==> config.mk <==
export PLATFORM = ihp-sg13g2
export DESIGN_NAME = reg_file_reader_flat
export DESIGN_NICKNAME = d
export VERILOG_FILES = /design/src/rtl/cwt_rf_pkg.sv /design/src/rtl/reg_file_reader_if.sv /design/src/rtl/reg_word_mux.sv /design/src/rtl/reg_file_reader.sv /design/src/flat_wrapper.sv
export SDC_FILE = /design/constraint.sdc
export NUM_CORES = 1
export LEC_CHECK = 0
export ABC_AREA = 1
export ABC_CLOCK_PERIOD_IN_PS = 1900
export BUFFER_PORTS_ARGS = -buffer_cell sg13g2_buf_1
export CAP_MARGIN = 20
export CORE_AREA = 18 18 344 347
export CTS_CLUSTER_SIZE = 7
export DETAILED_ROUTE_END_ITERATION = 6
export DIE_AREA = 0 0 362 365
export SKIP_LAST_GASP = 1
export SYNTH_ARGS = -nofsm -noshare
export SYNTH_HDL_FRONTEND = slang
export SYNTH_SLANG_ARGS = --single-unit
==> constraint.sdc <==
create_clock -name clk -period 1.9 [get_ports clk]
set_clock_uncertainty 0.1 [all_clocks]
set_input_delay 0.095 -clock clk [delete_from_list [all_inputs] [get_ports clk]]
set_output_delay 0.095 -clock clk [all_outputs]
set_load 0.02 [all_outputs]
==> src/rtl/cwt_rf_pkg.sv <==
// ---------------------------------------------------------------------------
// cwt_rf_pkg
// Shared definitions for the CWT coefficient register-file readout path.
//   DEF_NUMBER_OF_REGISTERS : default number of register-file entries (64)
//   DEF_BITS                : default word width (16)
//   DEF_IDX_W               : default index width, clog2 of the entry count
//   rd_state_t              : readout FSM states {IDLE, STREAM}
// ---------------------------------------------------------------------------
package cwt_rf_pkg;
   localparam int DEF_NUMBER_OF_REGISTERS = 64;
   localparam int DEF_BITS                = 16;
   localparam int DEF_IDX_W               = $clog2(DEF_NUMBER_OF_REGISTERS);

   typedef enum logic [0:0] {
      IDLE   = 1'b0,
      STREAM = 1'b1
   } rd_state_t;
endpackage

==> src/rtl/reg_file_reader_if.sv <==
// ---------------------------------------------------------------------------
// reg_file_reader_if
// Valid/ready word stream leaving the register-file readout engine.
//   OutData  : current word
//   OutIdx   : register index of OutData
//   OutValid : OutData/OutIdx/OutLast are valid
//   OutLast  : current word is the final word of the readout
//   OutReady : downstream accepts the word when high
// master = producer (readout engine), slave = consumer.
// ---------------------------------------------------------------------------
interface reg_file_reader_if #(
   parameter int BITS  = cwt_rf_pkg::DEF_BITS,
   parameter int IDX_W = cwt_rf_pkg::DEF_IDX_W
);
   logic [BITS-1:0]  OutData;
   logic [IDX_W-1:0] OutIdx;
   logic             OutValid;
   logic             OutLast;
   logic             OutReady;

   modport master (
      output OutData,
      output OutIdx,
      output OutValid,
      output OutLast,
      input  OutReady
   );

   modport slave (
      input  OutData,
      input  OutIdx,
      input  OutValid,
      input  OutLast,
      output OutReady
   );
endinterface

==> src/rtl/reg_word_mux.sv <==
// ---------------------------------------------------------------------------
// reg_word_mux
// Combinational NUMBER_OF_REGISTERS:1 word selector on the flattened
// register-file read bus.
//   reg_data : flattened bus, entry i at [i*BITS +: BITS]
//   sel      : entry to select
//   word     : selected entry
// ---------------------------------------------------------------------------
module reg_word_mux #(
   parameter int NUMBER_OF_REGISTERS = cwt_rf_pkg::DEF_NUMBER_OF_REGISTERS,
   parameter int BITS                = cwt_rf_pkg::DEF_BITS,
   parameter int IDX_W               = cwt_rf_pkg::DEF_IDX_W
) (
   input  logic [NUMBER_OF_REGISTERS*BITS-1:0] reg_data,
   input  logic [IDX_W-1:0]                    sel,
   output logic [BITS-1:0]                     word
);
   logic [BITS-1:0] words [NUMBER_OF_REGISTERS];

   generate
      for (genvar gi = 0; gi < NUMBER_OF_REGISTERS; gi++) begin : g_split
         assign words[gi] = reg_data[gi*BITS +: BITS];
      end
   endgenerate

   assign word = words[sel];
endmodule

==> src/rtl/reg_file_reader.sv <==
// ---------------------------------------------------------------------------
// reg_file_reader
// Walks the register file's parallel read bus from index 0 upward and emits
// one word per accepted transfer on a valid/ready stream.
//   clk, rst : clock, synchronous active-high reset
//   Start    : begin a readout (honoured in IDLE only)
//   Length   : words to read, sampled with Start, clamped to the entry count
//   Abort    : end an active readout without a Done pulse
//   RegData  : flattened register-file read bus
//   out_if   : output word stream (OutData/OutIdx/OutValid/OutLast/OutReady)
//   Busy     : high while streaming
//   Done     : one-cycle pulse on normal completion
// All outputs are registered; RegData feeds only the OutData D-input.
// ---------------------------------------------------------------------------
module reg_file_reader
   import cwt_rf_pkg::*;
#(
   parameter int NUMBER_OF_REGISTERS = DEF_NUMBER_OF_REGISTERS,
   parameter int BITS                = DEF_BITS,
   parameter int IDX_W               = $clog2(NUMBER_OF_REGISTERS)
) (
   input  logic                                clk,
   input  logic                                rst,
   input  logic                                Start,
   input  logic [IDX_W:0]                      Length,
   input  logic                                Abort,
   input  logic [NUMBER_OF_REGISTERS*BITS-1:0] RegData,
   output logic                                Busy,
   output logic                                Done,
   reg_file_reader_if.master                   out_if
);
   localparam logic [IDX_W:0]   NREG  = (IDX_W+1)'(NUMBER_OF_REGISTERS);
   localparam logic [IDX_W:0]   ONE_L = (IDX_W+1)'(1);
   localparam logic [IDX_W:0]   TWO_L = (IDX_W+1)'(2);
   localparam logic [IDX_W-1:0] ONE_I = IDX_W'(1);

   rd_state_t        state_q, state_d;
   logic [IDX_W:0]   len_q, len_d;
   logic [BITS-1:0]  data_q, data_d;
   logic [IDX_W-1:0] idx_q, idx_d;
   logic             valid_q, valid_d;
   logic             last_q, last_d;
   logic             busy_q, busy_d;
   logic             done_q, done_d;

   logic [IDX_W:0]   len_clamped;
   logic [IDX_W-1:0] idx_inc;
   logic [IDX_W-1:0] mux_sel;
   logic [BITS-1:0]  mux_word;
   logic             is_final;
   logic             next_is_final;

   assign len_clamped   = (Length > NREG) ? NREG : Length;
   assign idx_inc       = idx_q + ONE_I;
   assign is_final      = ({1'b0, idx_q} == (len_q - ONE_L));
   assign next_is_final = (({1'b0, idx_q} + TWO_L) == len_q);

   // The mux always looks at the word that would be loaded next: entry 0
   // when a readout is about to start, idx+1 while streaming. On the final
   // word idx_inc may wrap, but nothing is loaded then.
   assign mux_sel = (state_q == STREAM) ? idx_inc : '0;

   reg_word_mux #(
      .NUMBER_OF_REGISTERS (NUMBER_OF_REGISTERS),
      .BITS                (BITS),
      .IDX_W               (IDX_W)
   ) u_mux (
      .reg_data (RegData),
      .sel      (mux_sel),
      .word     (mux_word)
   );

   always_comb begin
      state_d = state_q;
      len_d   = len_q;
      data_d  = data_q;
      idx_d   = idx_q;
      valid_d = valid_q;
      last_d  = last_q;
      busy_d  = busy_q;
      done_d  = 1'b0;

      case (state_q)
         IDLE: begin
            if (Start) begin
               if (len_clamped == '0) begin
                  done_d = 1'b1;
               end else begin
                  len_d   = len_clamped;
                  data_d  = mux_word;
                  idx_d   = '0;
                  last_d  = (len_clamped == ONE_L);
                  valid_d = 1'b1;
                  busy_d  = 1'b1;
                  state_d = STREAM;
               end
            end
         end
         STREAM: begin
            // Abort wins over a same-cycle transfer.
            if (Abort) begin
               valid_d = 1'b0;
               last_d  = 1'b0;
               busy_d  = 1'b0;
               state_d = IDLE;
            end else if (valid_q && out_if.OutReady) begin
               if (is_final) begin
                  valid_d = 1'b0;
                  last_d  = 1'b0;
                  busy_d  = 1'b0;
                  done_d  = 1'b1;
                  state_d = IDLE;
               end else begin
                  idx_d  = idx_inc;
                  data_d = mux_word;
                  last_d = next_is_final;
               end
            end
         end
         default: state_d = IDLE;
      endcase
   end

   always_ff @(posedge clk) begin
      if (rst) begin
         state_q <= IDLE;
         len_q   <= '0;
         data_q  <= '0;
         idx_q   <= '0;
         valid_q <= 1'b0;
         last_q  <= 1'b0;
         busy_q  <= 1'b0;
         done_q  <= 1'b0;
      end else begin
         state_q <= state_d;
         len_q   <= len_d;
         data_q  <= data_d;
         idx_q   <= idx_d;
         valid_q <= valid_d;
         last_q  <= last_d;
         busy_q  <= busy_d;
         done_q  <= done_d;
      end
   end

   assign out_if.OutData  = data_q;
   assign out_if.OutIdx   = idx_q;
   assign out_if.OutValid = valid_q;
   assign out_if.OutLast  = last_q;
   assign Busy            = busy_q;
   assign Done            = done_q;
endmodule

==> src/flat_wrapper.sv <==
// flat-port wrapper written by rule: the top's interface ports become plain ports
module reg_file_reader_flat import cwt_rf_pkg::*;
#(
   parameter int NUMBER_OF_REGISTERS = DEF_NUMBER_OF_REGISTERS,
   parameter int BITS                = DEF_BITS,
   parameter int IDX_W               = $clog2(NUMBER_OF_REGISTERS)
)
  (clk, rst, Start, Length, Abort, RegData, Busy, Done, out_if_OutData, out_if_OutIdx, out_if_OutValid, out_if_OutLast, out_if_OutReady);
  reg_file_reader_if #(.BITS(BITS), .IDX_W(IDX_W)) out_if_i ();
  input  logic clk;
  input  logic rst;
  input  logic Start;
  input  logic [IDX_W:0] Length;
  input  logic Abort;
  input  logic [NUMBER_OF_REGISTERS*BITS-1:0] RegData;
  output logic Busy;
  output logic Done;
  output wire logic [$bits(out_if_i.OutData)-1:0] out_if_OutData;
  output wire logic [$bits(out_if_i.OutIdx)-1:0] out_if_OutIdx;
  output wire logic [$bits(out_if_i.OutValid)-1:0] out_if_OutValid;
  output wire logic [$bits(out_if_i.OutLast)-1:0] out_if_OutLast;
  input wire logic [$bits(out_if_i.OutReady)-1:0] out_if_OutReady;
  assign out_if_OutData = out_if_i.OutData;
  assign out_if_OutIdx = out_if_i.OutIdx;
  assign out_if_OutValid = out_if_i.OutValid;
  assign out_if_OutLast = out_if_i.OutLast;
  assign out_if_i.OutReady = out_if_OutReady;
  reg_file_reader #(.NUMBER_OF_REGISTERS(NUMBER_OF_REGISTERS), .BITS(BITS), .IDX_W(IDX_W)) u_core (.clk(clk), .rst(rst), .Start(Start), .Length(Length), .Abort(Abort), .RegData(RegData), .Busy(Busy), .Done(Done), .out_if(out_if_i));
endmodule
==> flow_summary_export.csv, run 1 <==
group,metric,value,unit
sta,setup_viol,3,
synthesis,syn_area_per_cell,9.994,sq um
power,p_total,6.292,mW
grt,first_global_vias,23236,
place,dpl.cell_count,4014,
grt,grt_remaining_overflow,0,
sta,drv_slew,0,
cells_and_area,final_cells,4074,
cells_and_area,utilization_after_layout,35.53,%
synthesis,postSynthRegisterBits,33,
grt,grt_first_pass_wirelength,206200,um
route,metal4_wirelength,11700,um
synthesis,synthesis.area,26400,sq um
floorplan,top_level_ports,1062,
floorplan,floorplan.die.width,362,um
setup_path,rr_startpoint,"u_core.out_if.OutIdx[1]",
route,route.layer.metal2.wl,66260,um
status,outcome,"finished, violations left",
place,gp_routability_congestion,0.6840,
clock_network,hold_buffers,0,
min_path,worst_hold_path_type,"primary input to flip-flop",
setup_path,timing.reg2reg.setup_slack,-0.03,ns
sta,hold_viol_final,0,
sta,fmaxAchievable,0.5182,GHz
setup_path,critPathCaptureType,"flip-flop",
floorplan,floorplan.initialDensity,24.96,%
clock_network,number_of_clock_sinks_seen_by_cts,33,
setup_path,criticalPathCategory,"flip-flop to flip-flop",
place,place.port_buffers,1061,
grt,grt_max_degree,9,
route,firstDrtPassIters,5,
power,power.ir.vdd_worst,8.192,mV
setup_path,arrival_time_of_data_at_the_critical_path_endpoint,1.88,ns
route,drt-wirelength-per-cell,38.38,um
route,postRouteWirelength,156400,um
power,static-leakage-power,4422,nW
floorplan,rows,86,
place,dpl.hpwl,139500,um
sta,tightest_slew,0.3128,ns
sta,grt_setup_unrepaired,"true",
floorplan,fp.coreArea,105800,sq um
route,drt-vias-per-instance,5.964,
setup_path,critPathLaunch,"u_core.out_if.OutIdx[1]",
synthesis,synth.area.top_cells,"nand3_1 20%, nand2b_1 17%, a21oi_1 9.2%",
synthesis,yosys_warnings,1,
setup_path,critPathLaunchType,"flip-flop",
job,maxcap_violations,0,
route,antenna_violating_nets_post_route,0,
cells_and_area,nets,5103,
setup_path,r2r-end,"u_core.out_if.OutData[8]",
route,via_count_of_the_routed_design,24299,
setup_path,reg2regPathDepth,17,
route,drt_iter0_drc,2267,
clock_network,clk-insertion-delay-late,0.17,ns
clock_network,cts_tree,"done",
synthesis,synth_largest_area_cell,"nand3_1",
sta,slew-limit-headroom,87.53,%
clock_network,clock_tree.htree_level_count,3,
setup_path,critPathRequiredTime,1.85,ns
status,violations,"negative setup slack",
synthesis,synth_cell_type_count,32,
sta,post-route-min-period,1.930,ns
sta,min_period_over_period,101.6,%
route,count_of_unresolved_drc_violations_after_routing,0,
sta,timing.final.ws_setup,-0.02978,ns
place,pre_cts_ws,-0.3068,ns
clock_network,clk_pin_slew,0.02,ns
clock_network,cts_buffers,9,
synthesis,synthDominantCellAreaShare,19.72,%
grt,antenna_violations_before_repair,9,
floorplan,dieArea,132100,sq um
cells_and_area,area_delta_synth_final,42.33,%
cells_and_area,drive_above_1_share,10.58,%
setup_path,worstSetupEndpoint,"u_core.out_if.OutData[8]",
synthesis,synth_sequential_area_ratio,6.123,%
route,dr_wl_metal3,77640,um
floorplan,taps,0,
synthesis,synthFlopType,"dfrbpq_1",
synthesis,synth_cells,2642,
clock_network,root_buf_cell,"buf_16",
grt,total_track_usage,14.58,%
clock_network,clock_tree.buffer_depth,2,
floorplan,chipHeight,365,um
setup_path,crit_fanout,8,
sta,drv_fanout,0,
power,power_per_cell_area,167.4,nW/um^2
min_path,hold_path_depth,2,
cells in the mapped netlist (8+ instances only):
| library cell | count |
|---|---|
| a21o_1 | 11 |
| a21oi_1 | 268 |
| a21oi_2 | 21 |
| a22oi_1 | 9 |
| buf_1 | 28 |
| buf_16 | 14 |
| buf_2 | 42 |
| buf_4 | 57 |
| buf_8 | 101 |
| dfrbpq_1 | 33 |
| inv_1 | 237 |
| inv_4 | 8 |
| nand2_1 | 260 |
| nand2_2 | 30 |
| nand2b_1 | 496 |
| nand3_1 | 574 |
| nor2_1 | 93 |
| nor2_2 | 27 |
| nor2b_1 | 52 |
| nor3_1 | 25 |
| o21ai_1 | 230 |
| xnor2_1 | 10 |
cell type report:
class                      instances  area [sq um]
inverter                         250          1448
clock inverter                     7         38.10
antenna                            2         10.89
timing repair buffer            1624         14740
sequential                        33          1622
fill                            7463         68210
multi-input combinational       2116         19080
clock buffer                       9         408.2
tie                               33         239.5
cells by family after synthesis:
family	Yosys count	share of synthesized area, %
xor+xnor	12	0.6597
buf+inv	492	22.17
compound gates	539	19.16
simple gates	1565	51.86
flops	33	6.123
other cells	1	0.02749
per-stage QoR:
stage / hold WS, ns / TNS, ns / area (sq um)
floorplan: 0.1160 / 0 / 26640
global placement: 0.2058 / -1.000 / 35840
detailed placement: 0.2053 / -2.801 / 35870
CTS: 0.009522 / 0 / 36500
global route: 0.01606 / -1.262 / 37580
finish: 0.03672 / -0.04951 / 37580
power by group:
part | switching, mW | total, mW | internal (mW)
Clock | 0.326 | 1.03 | 0.699
Sequential | 0.0529 | 1.08 | 1.02
Combinational | 2.33 | 4.19 | 1.86
how the worst min path moves through the flow:
| stage | startpoint | end |
|---|---|---|
| floorplan | Length[0] | u_core.len_q[0] |
| global placement | u_core.out_if.OutData[1] | u_core.out_if.OutData[1] |
| detailed placement | rst | u_core.state_q |
| CTS | rst | u_core.state_q |
| global route | rst | u_core.state_q |
| finish | rst | u_core.state_q |
routing by layer:
layer   part of all wire, %  vias up  track usage, %
Metal4                  7.5       73           1.238
Metal3                   50     1537           25.97
Metal1                    -    11489               -
Metal2                   42    11200           31.63
Metal5                 0.48        -         0.09750
sequential cells by signal, indices dropped and copies added, names as in the netlist:
name                    count
u_core.Done                 1
u_core.len_q                7
u_core.out_if.OutData      16
u_core.out_if.OutIdx        6
u_core.out_if.OutLast       1
u_core.out_if.OutValid      1
u_core.state_q              1
repair_timing:
item                       CTS  global route
setup buffers                9            36
gates resized for setup     34           133
setup endpoints to repair   16            18
pin swaps                   17            83
layout by cell type (no fill, tap or decap):
master,n
buf_1,1335
nand3_1,574
nand2b_1,494
a21oi_1,258
nand2_1,247
inv_1,242
o21ai_1,230
buf_2,118
buf_8,107
nor2_1,89
nor2b_1,49
buf_4,47
nand2_2,43
tiehi,33
nor2_2,31
a21oi_2,31
dfrbpq_1,30
buf_16,26
nor3_1,23
a21o_1,11
xnor2_1,10
a22oi_1,9
inv_4,9
inv_2,5
nor3_2,4
nand2b_2,3
nor2b_2,3
dfrbpq_2,3
antennanp,2
xor2_1,2
and3_1,2
nand3b_1,1
inv_16,1
nand4_1,1
and2_1,1
critical path: stages, from the launching register on:
cell and delay (ns):
dfrbpq_2 0.24, nand3_1 0.16, buf_2 0.13, nor2_2 0.07, nand2_2 0.07, xnor2_1 0.11, buf_2 0.11, inv_4 0.03
nor2_2 0.03, buf_8 0.09, inv_4 0.05, buf_8 0.09, buf_2 0.09, nand3_1 0.19, nand3_1 0.11, nand2_2 0.06
nor2_2 0.06, nor2_2 0.03
Power figures use the tool's default switching activity.
==> run 2: changes to the inputs <==
ABC_CLOCK_PERIOD_IN_PS = 2100   (was 1900)
clock period = 2.1 ns   (was 1.9 ns; I/O delays follow)
==> run 2 against run 1 <==
Effect of this change:
- the flow now finishes without violations
- final area shrank 5.6%
- power shrank 15%
- cell count shrank 1.9%
- sequential power shrank 10%
- fmax shrank 4.4%
- worst hold slack gained 0.018 ns
- first-iteration DRC count shrank 8.0%
- largest cell class unchanged
- largest power group unchanged
- highest routed layer unchanged
==> flow_summary_export.csv, run 2 (same netlist as run 1, synthesis figures left out) <==
group,metric,value,unit
grt,grt_remaining_overflow,0,
setup_path,crit_family,"simple AND/OR/NAND/NOR gates",
route,via_count_of_the_routed_design,24004,
cells_and_area,area_delta_synth_final,34.39,%
setup_path,critPathSlowestCell,"nand3_1",
clock_network,number_of_clock_sinks_seen_by_cts,33,
sta,post-route-min-period,2.018,ns
grt,grt_max_degree,9,
sta,slew-limit-headroom,84.31,%
route,firstDrtPassIters,5,
setup_path,crit_fanout,8,
job,maxcap_violations,0,
sta,timing.final.ws_setup,0.08201,ns
grt,globalRoutemetal4Util,0.6063,%
power,p_switching,2.367,mW
route,drt-vias-per-instance,6.004,
sta,hold_slack,0.05481,ns
floorplan,fp.coreArea,105800,sq um
clock_network,clock_tree.htree_level_count,3,
cells_and_area,layout.filler_cells,7620,
setup_path,worst_path_largest_cell_delay,0.34,ns
grt,globalRoutemetal2Util,32.96,%
route,drt-wirelength-per-cell,38.96,um
place,dpl.hpwl,140000,um
sta,setup_viol,0,
cells_and_area,drive_above_1_share,7.758,%
min_path,worst_hold_path_type,"primary input to flip-flop",
setup_path,critPathRequiredTime,2.05,ns
grt,antenna_violations_before_repair,11,
setup_path,critPathLaunchType,"flip-flop",
sta,tightest_slew,0.3934,ns
route,postRouteWirelength,155800,um
status,outcome,"finished, final reports clean",
cells_and_area,final_common_cell,"buf_1",
clock_network,cts_buffers,9,
place,pre_cts_ws,-0.1765,ns
sta,hold_viol_final,0,
place,place.port_buffers,1061,
cells_and_area,largest_register_ff_count,16,
grt,first_global_vias,22891,
clock_network,clk-insertion-delay-late,0.16,ns
power,clock_power_share,17.3,%
grt,total_track_usage,14.59,%
power,swShare,44.14,%
place,dpl.cell_count,3965,
setup_path,critPathCaptureType,"flip-flop",
route,antenna_violating_nets_post_route,0,
floorplan,floorplan.die.width,362,um
power,cell_internal_power_dissipation,2.991,mW
floorplan,floorplan.initialDensity,24.96,%
route,count_of_unresolved_drc_violations_after_routing,0,
grt,globalRoute.busiestLayer,"Metal2",
power,power.ir.vdd_worst,6.055,mV
route,drt_iter0_drc,2086,
power,power_per_cell_area,151.1,nW/um^2
power,seq_power_share,18.1,%
setup_path,critical_path.most_common_cell,"nand3_1",
setup_path,criticalPathCategory,"flip-flop to flip-flop",
power,combinationalPowerShare,64.6,%
place,gp_routability_congestion,0.6868,
power,static-leakage-power,4497,nW
setup_path,timing.critical_path.cells,"nand3_1, nand2_2, nor2_2, nor2_2, buf_2, buf_1, nand3_1, nand3_1, nand3_1, nand2_1, nand2_1, nand2_2, a21oi_2",
clock_network,cts_tree,"done",
floorplan,taps,0,
cells_and_area,layout_common_cells,"1,357 x buf_1, 574 x nand3_1, 496 x nand2b_1",
floorplan,rows,86,
clock_network,clock_tree.buffer_depth,2,
sta,drv_slew,0,
sta,fmaxAchievable,0.4955,GHz
floorplan,top_level_ports,1062,
sta,fin_setup_tns,0,ns
setup_path,arrival_time_of_data_at_the_critical_path_endpoint,1.97,ns
floorplan,dieArea,132100,sq um
clock_network,root_buf_cell,"buf_16",
clock_network,hold_buffers,0,
grt,grt_first_pass_wirelength,205900,um
floorplan,chipHeight,365,um
sta,drv_fanout,0,
clock_network,clk_pin_slew,0.02,ns
cells_and_area,nets,5027,
setup_path,worstPathBufferInverterCount,2,
cells_and_area,final_cells,3998,
grt,metal3_usage,25.41,%
sta,min_period_over_period,96.09,%
-- run 2: final timing paths --
check	start	slack (ns)	endpoint	depth (start not counted)
hold reg to reg	u_core.out_if.OutData[6]	0.21	u_core.out_if.OutData[6]	2
setup / recovery	u_core.out_if.OutIdx[1]	0.08	u_core.out_if.OutData[15]	13
setup reg to reg	u_core.out_if.OutIdx[1]	0.08	u_core.out_if.OutData[15]	13
hold / removal	rst	0.05	u_core.state_q	2
-- run 2: repair_timing --
item / in CTS / in global routing
pin swaps: 7 / 32
hold endpoints to repair: 0 / 0
setup buffers: 5 / 12
endpoints found under the setup margin: 13 / 16
resized for setup: 20 / 78
-- run 2: through the flow --
step	power (mW)	util, %	cell area, sq um
6_report	5.362	33.54	35490
4_1_cts	5.280	33.12	35040
3_5_place_dp	4.316	32.60	34480
3_3_place_gp	4.307	32.57	34460
2_1_floorplan	3.023	-	26640
5_1_grt	5.716	33.54	35490
-- run 2: power groups by stage --
stage / registers (mW) / logic (mW) / clock network (mW)
floorplan: 0.976 / 2.05 / 0
global placement: 0.976 / 3.33 / 0
detailed placement: 0.975 / 3.34 / 0
CTS: 0.969 / 3.37 / 0.936
global route: 0.975 / 3.78 / 0.964
finish: 0.968 / 3.47 / 0.928
-- run 2: metal layers --
metal	routed length (um)	up-vias
Metal2	67350	11057
Metal3	76110	1541
Metal4	11460	78
Metal1	-	11328
Metal5	836	-
-- run 2: layout make-up --
class | count | area (sq um) | share of cell area (%)
multi-input cells | 2116 | 18980 | 53.48
diodes | 2 | 10.89 | 0.03068
clock inverters | 7 | 38.10 | 0.1074
clock buffers | 9 | 408.2 | 1.150
inverters | 250 | 1430 | 4.029
flip-flops and latches | 33 | 1622 | 4.571
repair buffers | 1548 | 12760 | 35.95
tie cells | 33 | 239.5 | 0.6749
==> run 3: changes to the inputs <==
BUFFER_PORTS_ARGS = unset   (was -buffer_cell sg13g2_buf_1)
CORE_AREA = 18 18 341 344   (was 18 18 344 347)
DIE_AREA = 0 0 359 362   (was 0 0 362 365)
DONT_BUFFER_PORTS = 1   (was unset)
==> run 3 against run 2 <==
Effect of this change:
- first-iteration DRC count fell by 4.4%
- fmax hardly changed
- flip-flop and latch count is the same
- critical path type unchanged
- core utilization fell by 6.6 points
- global-route usage is 1.1 points lower
- the flow now finishes with violations (negative hold slack)
- count of clock-buffer cells in the layout unchanged
- setup slack lost 0.0017 ns
- cell count down 26%
- register-to-register slack hardly changed
- via count fell by 16%
- clock power is 0.6% higher
==> flow_summary_export.csv, run 3 (same netlist as run 1, synthesis figures left out) <==
group,metric,value,unit
place,dpl.hpwl,127800,um
route,route.layer.metal2.wl,60730,um
cells_and_area,n_antenna_cell,0,
power,p_total,4.897,mW
grt,total_track_usage,13.47,%
cells_and_area,largest_register_ff_count,16,
place,gp_routability_congestion,0.7592,
setup_path,arrival_time_of_data_at_the_critical_path_endpoint,1.96,ns
route,drt-wirelength-per-cell,47.94,um
floorplan,dieArea,130000,sq um
place,place.port_buffers,0,
sta,tightest_slew,0.4076,ns
sta,setup_viol,0,
floorplan,fp.coreArea,104900,sq um
setup_path,crit_fanout,8,
min_path,worst_hold_path_type,"primary input to flip-flop",
setup_path,critPathCaptureType,"flip-flop",
cells_and_area,drive_above_1_share,11.69,%
grt,grt_remaining_overflow,0,
clock_network,number_of_clock_sinks_seen_by_cts,33,
clock_network,clock_tree.buffer_depth,2,
sta,post-route-min-period,2.020,ns
floorplan,floorplan.initialDensity,25.18,%
route,postRouteWirelength,142700,um
sta,hold_viol_final,7,
sta,slew-limit-headroom,83.74,%
route,firstDrtPassIters,5,
clock_network,clock_tree.htree_level_count,3,
setup_path,criticalPathCategory,"flip-flop to flip-flop",
route,highest_layer,"Metal5",
route,antenna_violating_nets_post_route,0,
cells_and_area,area_delta_synth_final,6.803,%
cells_and_area,multi_input_area,19010,sq um
cells_and_area,utilization_after_layout,26.89,%
clock_network,hold_buffers,11,
route,drt-vias-per-instance,6.802,
floorplan,top_level_ports,1062,
clock_network,root_buf_cell,"buf_16",
sta,fmaxAchievable,0.4951,GHz
power,power_per_cell_area,173.6,nW/um^2
cells_and_area,nets,4008,
setup_path,critPathRequiredTime,2.04,ns
grt,grt_max_degree,18,
clock_network,clk-insertion-delay-late,0.16,ns
route,count_of_unresolved_drc_violations_after_routing,0,
grt,antenna_violations_before_repair,5,
grt,first_global_vias,19184,
floorplan,chipHeight,362,um
power,power.ir.vdd_worst,7.299,mV
route,dr_wl_metal3,70350,um
sta,drv_slew,0,
cells_and_area,final_common_cell,"nand3_1",
clock_network,cts_tree,"done",
clock_network,cts_buffers,9,
cells_and_area,seqCellArea,1622,sq um
floorplan,taps,0,
clock_network,clk_pin_slew,0.02,ns
floorplan,rows,86,
sta,hold_slack,-0.1014,ns
floorplan,floorplan.die.width,359,um
route,drt_iter0_drc,1994,
route,via_count_of_the_routed_design,20251,
cells_and_area,layout_common_cells,"574 x nand3_1, 496 x nand2b_1, 295 x buf_1",
sta,min_period_over_period,96.18,%
status,outcome,"finished, violations left",
power,static-leakage-power,4879,nW
job,maxcap_violations,0,
grt,grt_first_pass_wirelength,185000,um
sta,grt_setup_unrepaired,"true",
sta,drv_fanout,0,
status,violations,"negative hold slack",
setup_path,critPathLaunchType,"flip-flop",
route,metal4_wirelength,11090,um
cells_and_area,layout.filler_cells,7634,
-- run 3: final cells by class --
| cell class | instances | share of cell area, % |
|---|---|---|
| inverters | 250 | 5.050 |
| clock inverters | 7 | 0.1351 |
| repair buffers | 529 | 19.36 |
| flip-flops and latches | 33 | 5.752 |
| clock buffers | 9 | 1.448 |
| multi-input cells | 2116 | 67.41 |
| tie cells | 33 | 0.8493 |
-- run 3: worst max-delay path, cell delays in order, from the launching register on --
cell and delay (ns):
dfrbpq_2 0.19, buf_8 0.09, nand2_2 0.04, nand2_2 0.06
nor2_2 0.13, buf_8 0.14, buf_8 0.09, buf_2 0.09
nand2b_1 0.08, nand3_1 0.05, nand2_1 0.06, nand2_1 0.04
nand3_1 0.34, buf_1 0.15, nand2_1 0.04, nand3_1 0.08
nand3_1 0.07, a21oi_2 0.05
-- run 3: repair_timing --
action	4_1_cts	5_1_grt
setup buffers	8	17
gates resized for setup	22	79
pin swaps	12	22
hold endpoints to repair	18	7
endpoints found under the setup margin	15	20
-- run 3: worst paths after layout --
path                           startpoint                       end  cells after the start  slack, ns
setup / recovery  u_core.out_if.OutIdx[1]  u_core.out_if.OutData[4]                     17       0.08
hold / removal                        rst  u_core.out_if.OutData[3]                      1      -0.10
setup reg to reg  u_core.out_if.OutIdx[1]  u_core.out_if.OutData[4]                     17       0.08
hold reg to reg           u_core.len_q[3]           u_core.len_q[3]                      2       0.28
-- run 3: where the power goes --
group / internal, mW / total [mW] / switching [mW]
Combinational: 1.17 / 2.95 / 1.78
Sequential: 0.927 / 1.01 / 0.0846
Clock: 0.633 / 0.934 / 0.296
-- run 3: metal layers --
layer	track usage [%]	up-vias
Metal1	-	9304
Metal2	29.85	9454
Metal3	23.53	1445
Metal4	0.9697	48
Metal5	0.07139	-
-- run 3: metrics by stage --
step                       TNS, ns  std cells  cell area (sq um)  hold slack [ns]  setup slack (ns)
after global routing      -0.08501       2977              28200          -0.1010          -0.02840
after CTS                 -0.04362       2961              27760         -0.09793          -0.03189
final                            0       2977              28200          -0.1014           0.08028
after detailed placement    -1.590       2926              26990          0.08326           -0.2303
after global placement     -0.6912       2923              26970          0.08405           -0.1851
after floorplan                  0       2674              26640           0.1260            0.4544
